<file path="src/rtl/dm_cache_ctrl.sv">
// Sequencer between a CPU requester, a direct-mapped cache datapath and backing RAM.
// Issues one cache command per cycle and runs dirty write-back / miss fill over a req/ack RAM port.
module dm_cache_ctrl #(
    parameter int ramWidth      = 8,
    parameter int addrWidth     = 8,
    parameter int blockAddrBits = 4
) (
    input  logic                 clk,
    input  logic                 resetN,
    input  logic                 cpuReq,
    input  logic                 cpuWe,
    input  logic                 cpuFlush,
    input  logic [addrWidth-1:0] cpuAddr,
    input  logic [ramWidth-1:0]  cpuWData,
    output logic [ramWidth-1:0]  cpuRData,
    output logic                 cpuReady,
    output logic                 flushDone,
    output logic                 busy,
    output logic [1:0]           cacheCntrl,
    output logic [addrWidth-1:0] cacheAddr,
    output logic [ramWidth-1:0]  cacheDataIn,
    input  logic [ramWidth-1:0]  cacheDataOut,
    input  logic                 cacheIsHit,
    input  logic                 cacheIsClean,
    input  logic [ramWidth-1:0]  cacheDataOutRAM,
    input  logic [addrWidth-1:0] cacheAddrOutRAM,
    output logic                 ramReq,
    output logic                 ramWe,
    output logic [addrWidth-1:0] ramAddr,
    output logic [ramWidth-1:0]  ramWData,
    input  logic [ramWidth-1:0]  ramRData,
    input  logic                 ramAck
);

    localparam int tagBits = addrWidth - blockAddrBits;

    localparam logic [1:0] CMD_CLR   = 2'b00;
    localparam logic [1:0] CMD_CHECK = 2'b01;
    localparam logic [1:0] CMD_READ  = 2'b10;
    localparam logic [1:0] CMD_WRITE = 2'b11;

    typedef enum logic [3:0] {
        IDLE, CHECK, WB, FILL, FILLWR, READ, WRITE, DONE, CLR, FDONE
    } state_t;

    state_t                 r_state;
    state_t                 w_next;
    logic [addrWidth-1:0]   r_addrL;
    logic                   r_weL;
    logic [ramWidth-1:0]    r_wdataL;
    logic [addrWidth-1:0]   r_victimAddr;
    logic [ramWidth-1:0]    r_victimData;
    logic [ramWidth-1:0]    r_fillL;
    logic [ramWidth-1:0]    r_cpuRData;
    logic [tagBits-1:0]     w_tag;
    logic [blockAddrBits-1:0] w_index;

    assign w_tag    = r_addrL[addrWidth-1:blockAddrBits];
    assign w_index  = r_addrL[blockAddrBits-1:0];
    assign cpuRData = r_cpuRData;

    always_ff @(posedge clk or negedge resetN) begin
        if (!resetN) begin
            r_state <= IDLE;
        end else begin
            r_state <= w_next;
        end
    end

    // Request latches; CPU inputs are don't-care once a request has been accepted.
    always_ff @(posedge clk or negedge resetN) begin
        if (!resetN) begin
            r_addrL      <= '0;
            r_weL        <= 1'b0;
            r_wdataL     <= '0;
            r_victimAddr <= '0;
            r_victimData <= '0;
            r_fillL      <= '0;
            r_cpuRData   <= '0;
        end else begin
            if (r_state == IDLE && !cpuFlush && cpuReq) begin
                r_addrL  <= cpuAddr;
                r_weL    <= cpuWe;
                r_wdataL <= cpuWData;
            end
            if (r_state == CHECK) begin
                r_victimAddr <= cacheAddrOutRAM;
                r_victimData <= cacheDataOutRAM;
            end
            if (r_state == FILL && ramAck) begin
                r_fillL <= ramRData;
            end
            if (r_state == FILLWR) begin
                r_cpuRData <= r_fillL;
            end
            if (r_state == READ) begin
                r_cpuRData <= cacheDataOut;
            end
        end
    end

    always_comb begin
        w_next = r_state;
        case (r_state)
            IDLE: begin
                if (cpuFlush)    w_next = CLR;
                else if (cpuReq) w_next = CHECK;
            end
            CHECK: begin
                if (cacheIsHit)        w_next = r_weL ? WRITE : READ;
                else if (!cacheIsClean) w_next = WB;
                else                   w_next = r_weL ? WRITE : FILL;
            end
            WB:      if (ramAck) w_next = r_weL ? WRITE : FILL;
            FILL:    if (ramAck) w_next = FILLWR;
            FILLWR:  w_next = DONE;
            READ:    w_next = DONE;
            WRITE:   w_next = DONE;
            DONE:    w_next = IDLE;
            CLR:     w_next = FDONE;
            FDONE:   w_next = IDLE;
            default: w_next = IDLE;
        endcase
    end

    // READ is the idle command so the cache never clears unless CLR is reached.
    always_comb begin
        cacheCntrl  = CMD_READ;
        cacheAddr   = {w_tag, w_index};
        cacheDataIn = r_wdataL;
        ramReq      = 1'b0;
        ramWe       = 1'b0;
        ramAddr     = '0;
        ramWData    = '0;
        cpuReady    = 1'b0;
        flushDone   = 1'b0;
        busy        = (r_state != IDLE);
        case (r_state)
            CHECK:  cacheCntrl = CMD_CHECK;
            WB: begin
                ramReq   = 1'b1;
                ramWe    = 1'b1;
                ramAddr  = r_victimAddr;
                ramWData = r_victimData;
            end
            FILL: begin
                ramReq  = 1'b1;
                ramAddr = r_addrL;
            end
            FILLWR: begin
                cacheCntrl  = CMD_WRITE;
                cacheDataIn = r_fillL;
            end
            WRITE:  cacheCntrl = CMD_WRITE;
            DONE:   cpuReady   = 1'b1;
            CLR:    cacheCntrl = CMD_CLR;
            FDONE:  flushDone  = 1'b1;
            default: ;
        endcase
    end

endmodule

</file>
<file path="config.mk">
export PLATFORM = ihp-sg13g2
export DESIGN_NAME = dm_cache_ctrl
export DESIGN_NICKNAME = d
export VERILOG_FILES = /design/src/rtl/dm_cache_ctrl.sv
export SDC_FILE = /design/constraint.sdc
export NUM_CORES = 1
export LEC_CHECK = 0
export ABC_AREA = 0
export BUFFER_PORTS_ARGS = -buffer_cell sg13g2_buf_2
export CORE_MARGIN = 20
export CORE_UTILIZATION = 54
export CTS_BUF_LIST = sg13g2_buf_16
export DETAILED_ROUTE_END_ITERATION = 7
export PLACE_DENSITY_LB_ADDON = 0.3
export SYNTH_ARGS = -nofsm -noshare
export SYNTH_HDL_FRONTEND = slang
export SYNTH_SLANG_ARGS = --single-unit
</file>
<file path="constraint.sdc">
create_clock -name clk -period 1.6 [get_ports clk]
set_input_delay 0.24 -clock clk [delete_from_list [all_inputs] [get_ports clk]]
set_output_delay 0.24 -clock clk [all_outputs]
set_load 0.01 [all_outputs]
</file>
# Word level (Yosys, flattened, before mapping)
# Index checks and enable logic that the tools add are counted.
[word_totals]
regBits = 53
inputBits = 56
wordCells = 50
[classes]
eq_ne = 12
n_mux = 19
reduce_logical = 11
[ops]
columns = ["operator", "n"]
rows = [
  ["8-bit two-way mux", 4],
  ["4-bit one-hot mux with 6 select lines", 1],
  ["4-bit by 3-bit equality test with 1-bit output (second input constant)", 4],
  ["4-bit two-way mux", 4],
  ["8-bit one-hot mux with 2 select lines", 1],
  ["3-bit two-way mux", 3],
  ["4-bit by 2-bit equality test with 1-bit output (second input constant)", 2],
  ["4-bit equality test (second input constant)", 2],
  ["2-bit one-hot mux with 3 select lines", 1],
  ["4-bit by 1-bit equality test with 1-bit output (second input constant)", 1],
  ["4-bit logical NOT", 1],
  ["1-bit two-way mux", 4],
  ["2-bit inequality test (second input constant)", 2],
  ["4-bit nonzero test", 1],
  ["2-bit OR reduction", 2],
  ["1-bit logical AND", 3],
  ["3-bit inequality test (second input constant)", 1],
  ["3-bit AND reduction", 1],
  ["3-bit OR reduction", 1],
  ["2-bit two-way mux", 1],
  ["2-bit nonzero test", 1],
  ["1-bit logical NOT", 1],
]

# Logic depth before layout (Yosys ltp)
# Gate-level depths: netlist of run 1.
[logic_depth]
ltp_word = 4
mapped_depth = 6
mapped_depth_nobuf = 4

# Least setup slack after synthesis of run 1
# No wires, ideal clock.
[synth_timing]
kind = "register to output"
start = "reg r_state[2]"
end = "out cacheDataIn[0]"
t_arrival_ns = 0.788
required_ns = 1.360
path_slack_ns = 0.572
stages_incl_launch_ff = 5
path_cell_list = "dfrbpq_1 buf_2 nor2b_1 nand2_2 mux2_1"
[synth_between]
elab_chain_len = 2
[synth_rtl]
columns = ["element", "line", "text"]
rows = [
  ["from (decl)", "46", "state_t r_state;"],
  ["from (signal assigned)", "66", "r_state <= w_next;"],
  ["4-bit by 3-bit equality test with 1-bit output", "138", "case (r_state)"],
  ["8-bit two-way mux", "138", ""],
  ["to (decl)", "21", "output logic [ramWidth-1:0] cacheDataIn,"],
]
# No other way between the ends.

# Worst setup path after layout of run 1
[layout_timing]
start = "reg r_state[2]"
end = "out ramWData[4]"
[layout_between]
elab_chain_len = 2
[layout_rtl]
columns = ["element", "line", "text"]
rows = [
  ["4-bit by 2-bit equality test with 1-bit output", "138", ""],
  ["8-bit two-way mux", "138", ""],
  ["to (decl)", "30", "output logic [ramWidth-1:0] ramWData,"],
]
# No other way between the ends.

==> results of run 1 <==
[report_power, final]
group          switching, mW  total, mW  internal (mW)
combinational          0.891       1.90           1.00
clock                  0.372       1.19          0.823
sequential             0.286       2.98           2.69
[cell usage after synthesis]
cell	number	share of area [%]
a21oi_1	28	5.4
a221oi_1	1	0.31
a22oi_1	4	0.93
and2_1	25	4.9
and3_1	1	0.27
buf_1	3	0.47
buf_2	5	0.97
buf_4	3	0.93
buf_8	2	1.0
dfrbpq_1	53	56
inv_1	6	0.70
mux2_1	49	19
nand2_1	4	0.62
nand2_2	2	0.47
nand2b_1	3	0.58
nand3_1	1	0.19
nand3b_1	1	0.27
nor2_1	21	3.3
nor2_2	4	0.93
nor2b_1	4	0.78
nor3_1	2	0.39
nor3_2	1	0.35
nor4_1	1	0.23
o21ai_1	4	0.78
or2_1	2	0.39
xor2_1	1	0.31
[worst max-delay path, stage by stage, from the launching register on]
cell	delay (ns)
dfrbpq_1	0.23
nor2_2	0.16
nand2_2	0.14
nor2_2	0.08
buf_1	0.16
and2_1	0.12
buf_2	0.08
[cells by family (layout without fill, tap and decap cells)]
| family | after synthesis | after routing | share of synthesized area (%) |
|---|---|---|---|
| compound gates | 37 | 37 | 7.45 |
| xor+xnor | 1 | 1 | 0.311 |
| buf+inv | 19 | 145 | 4.08 |
| flops | 53 | 53 | 55.6 |
| mux | 49 | 49 | 19.0 |
| simple gates | 72 | 72 | 13.6 |
[path summary, 6_finish.rpt]
kind,startpoint,to,slack [ns],cells past startpoint
max,r_state[2],ramWData[4],0.24,6
min,ramRData[6],r_fillL[6],0.27,2
max reg2reg,r_state[1],cacheAddr[4],0.41,4
min reg2reg,cpuRData[1],cpuRData[1],0.30,2
max in group asynchronous,resetN,cpuRData[7],0.83,3
min in group asynchronous,resetN,cacheAddr[4],0.31,1
[per-stage QoR]
step	setup slack [ns]	area [µm²]	total power [mW]	hold slack [ns]	cells
finish	0.240	6050	6.07	0.268	357
global route	0.126	6050	6.37	0.250	357
CTS	0.226	6050	6.11	0.252	357
detailed placement	0.393	5630	4.90	0.292	345
global placement	0.422	5630	4.82	0.291	345
floorplan	0.572	4670	4.14	0.298	231
[flip-flops by register name (all words and copies together), names as in the netlist]
register	flops
cacheAddr	8
cpuRData	8
r_fillL	8
r_state	4
r_victimAddr	8
r_victimData	8
r_wdataL	8
r_weL	1
[per-layer routing]
metal	GRT usage [%]	vias to the layer above	wire, µm
Metal5	0	-	6
Metal3	11.4	36	4170
Metal1	-	1087	-
Metal4	0.161	3	257
Metal2	21.8	884	5640
[area by class of cell]
class,instances,area (µm²),share of cell area [%]
repair buffers,127,1110,18.4
clock inverters,3,16.3,0.270
clock buffers,9,408,6.74
flip-flops and latches,53,2600,42.9
multi-input cells,159,1890,31.2
inverters,6,32.7,0.540
==> impl_metrics.py, run 1 <==
metrics = {
    "sta": {
        "finClkSkew_ns": 0.00169,
        "drv_fanout": 0,
        "period_needed_ns": 1.36,
        "slew_violations": 0,
        "setup_tns_ns": 0,
        "slew_headroom_pct": 88.0,
        "setup_viol": 0,
        "worst_pin_slew_ns": 0.301,
        "finalHoldViolCount": 0,
        "period_share_pct": 85.0,
        "rsz0062_at_grt": "false",
        "fmax_mhz": 735,
    },
    "clock_network": {
        "insertion_delay_ns": 0.16,
        "ctsResizeCount": 0,
        "clkTransAtPathRegs_ns": 0.02,
        "cts_hold_buf": 0,
        "htree_levels": 3,
        "postCtsSetupBuffers": 0,
        "cts_buffers": 9,
        "root_buffer": "buf_16",
        "clock-sinks": 53,
        "cts_tree": "built",
        "clockBufferDepth": 2,
    },
    "logic_synthesis": {
        "syn_inst": 231,
        "synth_cell_types": 26,
        "avgSynthCellArea_um2": 20.2,
        "syn-cell-area_mm2": 0.00467,
        "ys_warn_count": 1,
        "seq_area_frac_synth_pct": 55.6,
        "syn_nets": 287,
        "synth_seq_cells": 53,
    },
    "die": {
        "core_mm2": 0.00805,
        "io_pins": 103,
        "taps": 0,
        "fp.dieH_um": 133,
        "fp.dieW_um": 133,
        "rows": 23,
        "die_area_mm2": 0.0177,
        "initial_core_util_pct": 58.0,
    },
    "global_routing": {
        "antenna_found_initial": 0,
        "grt.total_usage_pct": 7.99,
        "grt_max_degree": 9,
        "grt_overflow_total": 0,
        "grt_pass1_vias": 2160,
        "grt_pass1_wl_mm": 15.2,
    },
    "worst_setup_path": {
        "worstPathRequired_ns": 1.36,
        "critPathLaunchType": "register",
        "cp_max_fo": 8,
        "critPathKind": "register to output pin",
        "critPathArrivalTime_ns": 1.12,
        "endpoint_kind": "output pin",
    },
    "layout": {
        "final_core_util_pct": 75.2,
        "final_common_cell": "buf_2",
        "layout-drive-gt1-share_pct": 33.9,
        "syn2layout_area_growth_pct": 29.5,
        "mostFrequentLayoutCells": "105 x buf_2, 53 x dfrbpq_1, 49 x mux2_1, 28 x a21oi_1, 25 x and2_1",
        "fin_nets": 412,
        "fillers": 339,
        "diodes": 0,
    },
    "pwr": {
        "leakage_nw": 174,
        "peakVddDrop_uv": 9540,
        "p_per_area_mw_per_mm2": 1000,
    },
    "route": {
        "drt_pass1_iterations": 4,
        "wl_per_cell_um": 28.2,
        "num_vias": 2010,
        "ant_nets": 0,
        "viasPerCell": 5.63,
        "drcViolationCount": 0,
        "drt-initial-drc-count": 85,
        "wl_mm": 10.1,
    },
    "placement": {
        "place_hpwl_mm": 8.16,
        "gp_congestion": 0.531,
        "portBuffers": 102,
    },
    "flow_run": {
        "maxCapViolCount": 0,
    },
    "run_status": {
        "outcome": "completed",
    },
    "hold_path": {
        "min_path_type": "input port to register",
    },
}
(Power assumes the default switching activity.)
==> inputs of run 2 (changes only) <==
Settings changed: CELL_PAD_IN_SITES_DETAIL_PLACEMENT set to 1, CELL_PAD_IN_SITES_GLOBAL_PLACEMENT set to 1, CORE_UTILIZATION 54 to 43.
==> run 2 against run 1 <==
Against the previous run:
- sequential power about the same
- setup slack got worse by 0.092 ns
- core utilization fell by 16 points
- sequential cell count did not move
- fmax shrank 6.3%
- cell count rose by 0.84%
- critical path depth stayed put
- non-clock buffer count up 3
- largest cell class unchanged
==> impl_metrics.py, run 2 (synthesized netlist as in run 1, its figures left out) <==
metrics = {
    "global_routing": {
        "grt.total_usage_pct": 7.82,
        "grt_max_degree": 9,
        "grt_pass1_wl_mm": 17.7,
        "grt_pass1_vias": 2349,
        "grt_overflow_total": 0,
        "antenna_found_initial": 0,
    },
    "route": {
        "drt_pass1_iterations": 4,
        "num_vias": 2103,
        "viasPerCell": 5.84,
        "wl_per_cell_um": 33.2,
        "wl_mm": 11.9,
        "drt-initial-drc-count": 97,
        "drcViolationCount": 0,
        "ant_nets": 0,
    },
    "hold_path": {
        "min_path_type": "input port to register",
        "hold_path_startpoint": "ramRData[4]",
        "holdPathStages": 2,
        "holdPathEnd": "r_fillL[4]",
    },
    "clock_network": {
        "insertion_delay_ns": 0.16,
        "ctsResizeCount": 0,
        "clock-sinks": 53,
        "root_buffer": "buf_16",
        "clockBufferDepth": 2,
        "cts_buffers": 9,
        "cts_tree": "built",
        "postCtsSetupBuffers": 0,
        "clkTransAtPathRegs_ns": 0.02,
        "htree_levels": 3,
        "cts_hold_buf": 0,
    },
    "sta": {
        "setup_tns_ns": 0,
        "period_share_pct": 90.8,
        "finClkSkew_ns": 0.00242,
        "setup_viol": 0,
        "worst_pin_slew_ns": 0.252,
        "finalHoldViolCount": 0,
        "drv_fanout": 0,
        "slew_violations": 0,
        "hold_slack_ns": 0.268,
        "period_needed_ns": 1.45,
        "slew_headroom_pct": 89.9,
        "fmax_mhz": 689,
        "rsz0062_at_grt": "false",
    },
    "flow_run": {
        "maxCapViolCount": 0,
    },
    "die": {
        "fp.dieH_um": 144,
        "fp.dieW_um": 144,
        "io_pins": 103,
        "die_area_mm2": 0.0208,
        "rows": 26,
        "core_mm2": 0.0102,
        "taps": 0,
        "initial_core_util_pct": 45.9,
    },
    "layout": {
        "layout-drive-gt1-share_pct": 33.1,
        "diodes": 0,
        "fillers": 655,
        "syn2layout_area_growth_pct": 29.9,
        "fin_nets": 415,
        "final_common_cell": "buf_2",
        "mostFrequentLayoutCells": "103 x buf_2, 53 x dfrbpq_1, 49 x mux2_1, 28 x a21oi_1, 27 x buf_1",
        "finalInstanceArea_mm2": 0.00607,
    },
    "worst_setup_path": {
        "cp_max_fo": 8,
        "crit_family": "buffers and inverters",
        "critPathArrivalTime_ns": 1.21,
        "critPathLaunchType": "register",
        "path_cells": "buf_1 -> nand2_2 -> nor2_2 -> buf_1 -> and2_1 -> buf_2",
        "critPathKind": "register to output pin",
        "timing.rr.end": "r_state[2]",
        "cpPeakStageDelay_ns": 0.24,
        "cp-startpoint": "r_state[1]",
        "worst_path_most_repeated_cell": "buf_1",
        "slowest_stage": "dfrbpq_1",
        "worstPathRequired_ns": 1.36,
        "critical_path_buf_inv_count": 3,
        "rr_worst_depth": 5,
        "r2r_setup_slack_ns": 0.30,
        "endpoint_kind": "output pin",
        "r2r-start": "r_state[0]",
    },
    "placement": {
        "portBuffers": 102,
        "gp_congestion": 0.548,
        "place_hpwl_mm": 9.10,
        "dpl_cell_area_mm2": 0.00565,
    },
    "pwr": {
        "leakage_nw": 269,
        "finalPower_mw": 6.19,
        "p_per_area_mw_per_mm2": 1020,
        "peakVddDrop_uv": 7460,
    },
    "run_status": {
        "outcome": "completed",
    },
}
[run 2: layout make-up]
type,count,area (µm²),area share [%]
clock inverter,3,16.3,0.269
timing repair buffer,130,1130,18.6
multi-input combinational,159,1890,31.1
sequential,53,2600,42.8
inverter,6,32.7,0.538
clock buffer,9,408,6.72
[run 2: per-stage QoR]
| stage | utilization (%) | std cells | worst slack, ns |
|---|---|---|---|
| final | 59.6 | 360 | 0.148 |
| after detailed placement | 55.4 | 348 | 0.340 |
| after global placement | 55.4 | 348 | 0.347 |
| after CTS | 59.6 | 360 | 0.126 |
| after global routing | 59.6 | 360 | 0.0168 |
| after floorplan | - | 231 | 0.572 |
[run 2: how the worst max path moves through the flow]
stage	endpoint	slack (ns)	cells past startpoint
floorplan	cacheDataIn[0]	0.57	4
global placement	r_state[2]	0.35	5
detailed placement	ramWData[1]	0.34	6
CTS	ramWData[1]	0.13	6
global route	ramWData[0]	0.02	6
finish	ramWData[1]	0.15	6
[run 2: power by group]
part	total, mW	internal (mW)	switching [mW]
Sequential	3.00	2.69	0.307
Clock	1.22	0.823	0.392
Combinational	1.98	1.01	0.969
Total	6.19	4.52	1.67
[run 2: routing by layer]
layer / vias to the layer above / wire [µm] / track usage (%)
Metal1: 1089 / - / -
Metal2: 975 / 6770 / 21.1
Metal3: 39 / 4820 / 11.2
Metal4: 0 / 343 / 0.175
Metal5: - / 0 / 0
[run 2: worst register-to-register path, stage by stage, from the launching register on]
cell and delay [ns]:
dfrbpq_1 0.24, buf_1 0.22, nand3b_1 0.23, buf_1 0.23
or2_1 0.15, a21oi_1 0.09
==> inputs of run 3 (changes only) <==
Settings changed: PLACE_DENSITY set to 0.92, PLACE_DENSITY_LB_ADDON 0.3 to not set.
==> run 3 against run 2 <==
Against the previous run:
- design area grew 0.21%
- clock power is essentially flat
- first-iteration DRC count grew 2.1%
- critical endpoint is now ramWData[2]
- largest power group unchanged
- highest routed layer unchanged
==> impl_metrics.py, run 3 (synthesized netlist as in run 1, its figures left out) <==
metrics = {
    "worst_setup_path": {
        "critPathKind": "register to output pin",
        "endpoint_kind": "output pin",
        "r2r-start": "r_state[0]",
        "cp_max_fo": 8,
        "slowest_stage": "dfrbpq_1",
        "critPathLaunchType": "register",
        "worstPathRequired_ns": 1.36,
        "worst_path_most_repeated_cell": "nor2_2",
        "r2r_setup_slack_ns": 0.35,
        "path_cells": "nor2_2 -> nand2_2 -> nor2_2 -> buf_1 -> and2_1 -> buf_2",
        "cpPeakStageDelay_ns": 0.22,
        "timing.rr.end": "r_fillL[4]",
        "critPathArrivalTime_ns": 1.20,
        "rr_worst_depth": 4,
    },
    "clock_network": {
        "clock-sinks": 53,
        "postCtsSetupBuffers": 0,
        "root_buffer": "buf_16",
        "ctsResizeCount": 0,
        "cts_hold_buf": 0,
        "clockBufferDepth": 2,
        "htree_levels": 3,
        "cts_buffers": 9,
        "clkTransAtPathRegs_ns": 0.02,
        "cts_tree": "built",
        "insertion_delay_ns": 0.16,
    },
    "flow_run": {
        "maxCapViolCount": 0,
    },
    "pwr": {
        "internal_power_mw": 4.52,
        "p_seq_share_pct": 48.4,
        "switchingPower_mw": 1.66,
        "p_sw_share_pct": 26.9,
        "peakVddDrop_uv": 8500,
        "p_comb_share_pct": 31.9,
        "leakage_nw": 268,
        "power_frac_clock_pct": 19.7,
        "p_per_area_mw_per_mm2": 1020,
        "finalPower_mw": 6.18,
    },
    "global_routing": {
        "grt_pass1_vias": 2311,
        "grt_pass1_wl_mm": 17.8,
        "grt_overflow_total": 0,
        "grt_max_degree": 9,
        "grt.total_usage_pct": 7.86,
        "antenna_found_initial": 0,
    },
    "layout": {
        "final_common_cell": "buf_2",
        "diodes": 0,
        "fillers": 640,
        "fin_cells": 362,
        "mostFrequentLayoutCells": "102 x buf_2, 53 x dfrbpq_1, 49 x mux2_1, 30 x buf_1, 28 x a21oi_1",
        "layout-drive-gt1-share_pct": 32.6,
        "syn2layout_area_growth_pct": 30.2,
        "fin_nets": 417,
    },
    "sta": {
        "period_share_pct": 90.0,
        "worst_pin_slew_ns": 0.235,
        "fin_ws_ns": 0.160,
        "finClkSkew_ns": 0.00229,
        "slew_violations": 0,
        "fmax_mhz": 695,
        "slew_headroom_pct": 90.6,
        "period_needed_ns": 1.44,
        "drv_fanout": 0,
        "setup_viol": 0,
        "setup_tns_ns": 0,
        "rsz0062_at_grt": "false",
        "finalHoldViolCount": 0,
    },
    "placement": {
        "pre_cts_slack_ns": 0.364,
        "place_hpwl_mm": 9.16,
        "gp_congestion": 0.524,
        "post-place-cells": 350,
        "portBuffers": 102,
    },
    "route": {
        "wl_per_cell_um": 33.2,
        "drt_pass1_iterations": 4,
        "drt-initial-drc-count": 99,
        "viasPerCell": 6.08,
        "wl_mm": 12.0,
        "ant_nets": 0,
        "num_vias": 2202,
        "drcViolationCount": 0,
    },
    "die": {
        "initial_core_util_pct": 45.9,
        "taps": 0,
        "fp.dieW_um": 144,
        "die_area_mm2": 0.0208,
        "core_mm2": 0.0102,
        "rows": 26,
        "fp.dieH_um": 144,
        "io_pins": 103,
    },
    "hold_path": {
        "min_path_type": "input port to register",
        "holdPathEnd": "r_fillL[3]",
        "holdPathStages": 2,
        "hold_path_startpoint": "ramRData[3]",
    },
    "run_status": {
        "outcome": "completed",
    },
}
==> run 3: cell types whose count changed in the layout (fill, tap and decap cells not counted), sizes merged <==
cell and change:
buf +2
==> run 3: stage by stage <==
step | cell area (µm²) | util [%] | hold WS, ns
after floorplan | 4670 | - | 0.298
after global placement | 5660 | 55.5 | 0.294
after detailed placement | 5660 | 55.5 | 0.299
after CTS | 6080 | 59.7 | 0.257
after global routing | 6080 | 59.7 | 0.252
final | 6080 | 59.7 | 0.268
==> run 3: power groups by stage <==
stage / Combinational (mW) / Clock [mW] / Sequential [mW]
CTS: 2.00 / 1.23 / 3.01
detailed placement: 1.94 / 0 / 3.00
floorplan: 1.22 / 0 / 2.92
global route: 2.16 / 1.28 / 3.05
finish: 1.97 / 1.22 / 2.99
global placement: 1.88 / 0 / 2.97
==> run 3: worst max-delay path: cells and delay by family (launching register included) <==
family	cells	cell delay (ns)
buffers and inverters	2	0.26
flip-flops	1	0.22
AND/OR/NAND/NOR	4	0.56
==> run 3: final cells by class <==
type / instances / area (µm²) / area share (%)
Inverter: 6 / 32.7 / 0.537
Multi-Input combinational cell: 159 / 1890 / 31.0
Timing Repair Buffer: 132 / 1140 / 18.8
Clock inverter: 3 / 16.3 / 0.268
Sequential cell: 53 / 2600 / 42.7
Clock buffer: 9 / 408 / 6.71
==> run 3: metal layers <==
metal | up-vias | global-route usage, % | wire [µm]
Metal2 | 1048 | 22.3 | 7030
Metal1 | 1093 | - | -
Metal3 | 61 | 10.3 | 4490
Metal5 | - | 0 | 0
Metal4 | 0 | 0.416 | 481
==> run 3: worst max path at each step <==
stage | from | to | slack, ns | depth (start not counted)
finish | r_state[2] | ramWData[2] | 0.16 | 6
global route | r_state[2] | ramWData[3] | 0.04 | 6
CTS | r_state[2] | ramWData[2] | 0.16 | 6
detailed placement | r_state[2] | ramWData[2] | 0.36 | 6
global placement | r_state[2] | ramWData[2] | 0.40 | 6
floorplan | r_state[2] | cacheDataIn[0] | 0.57 | 4
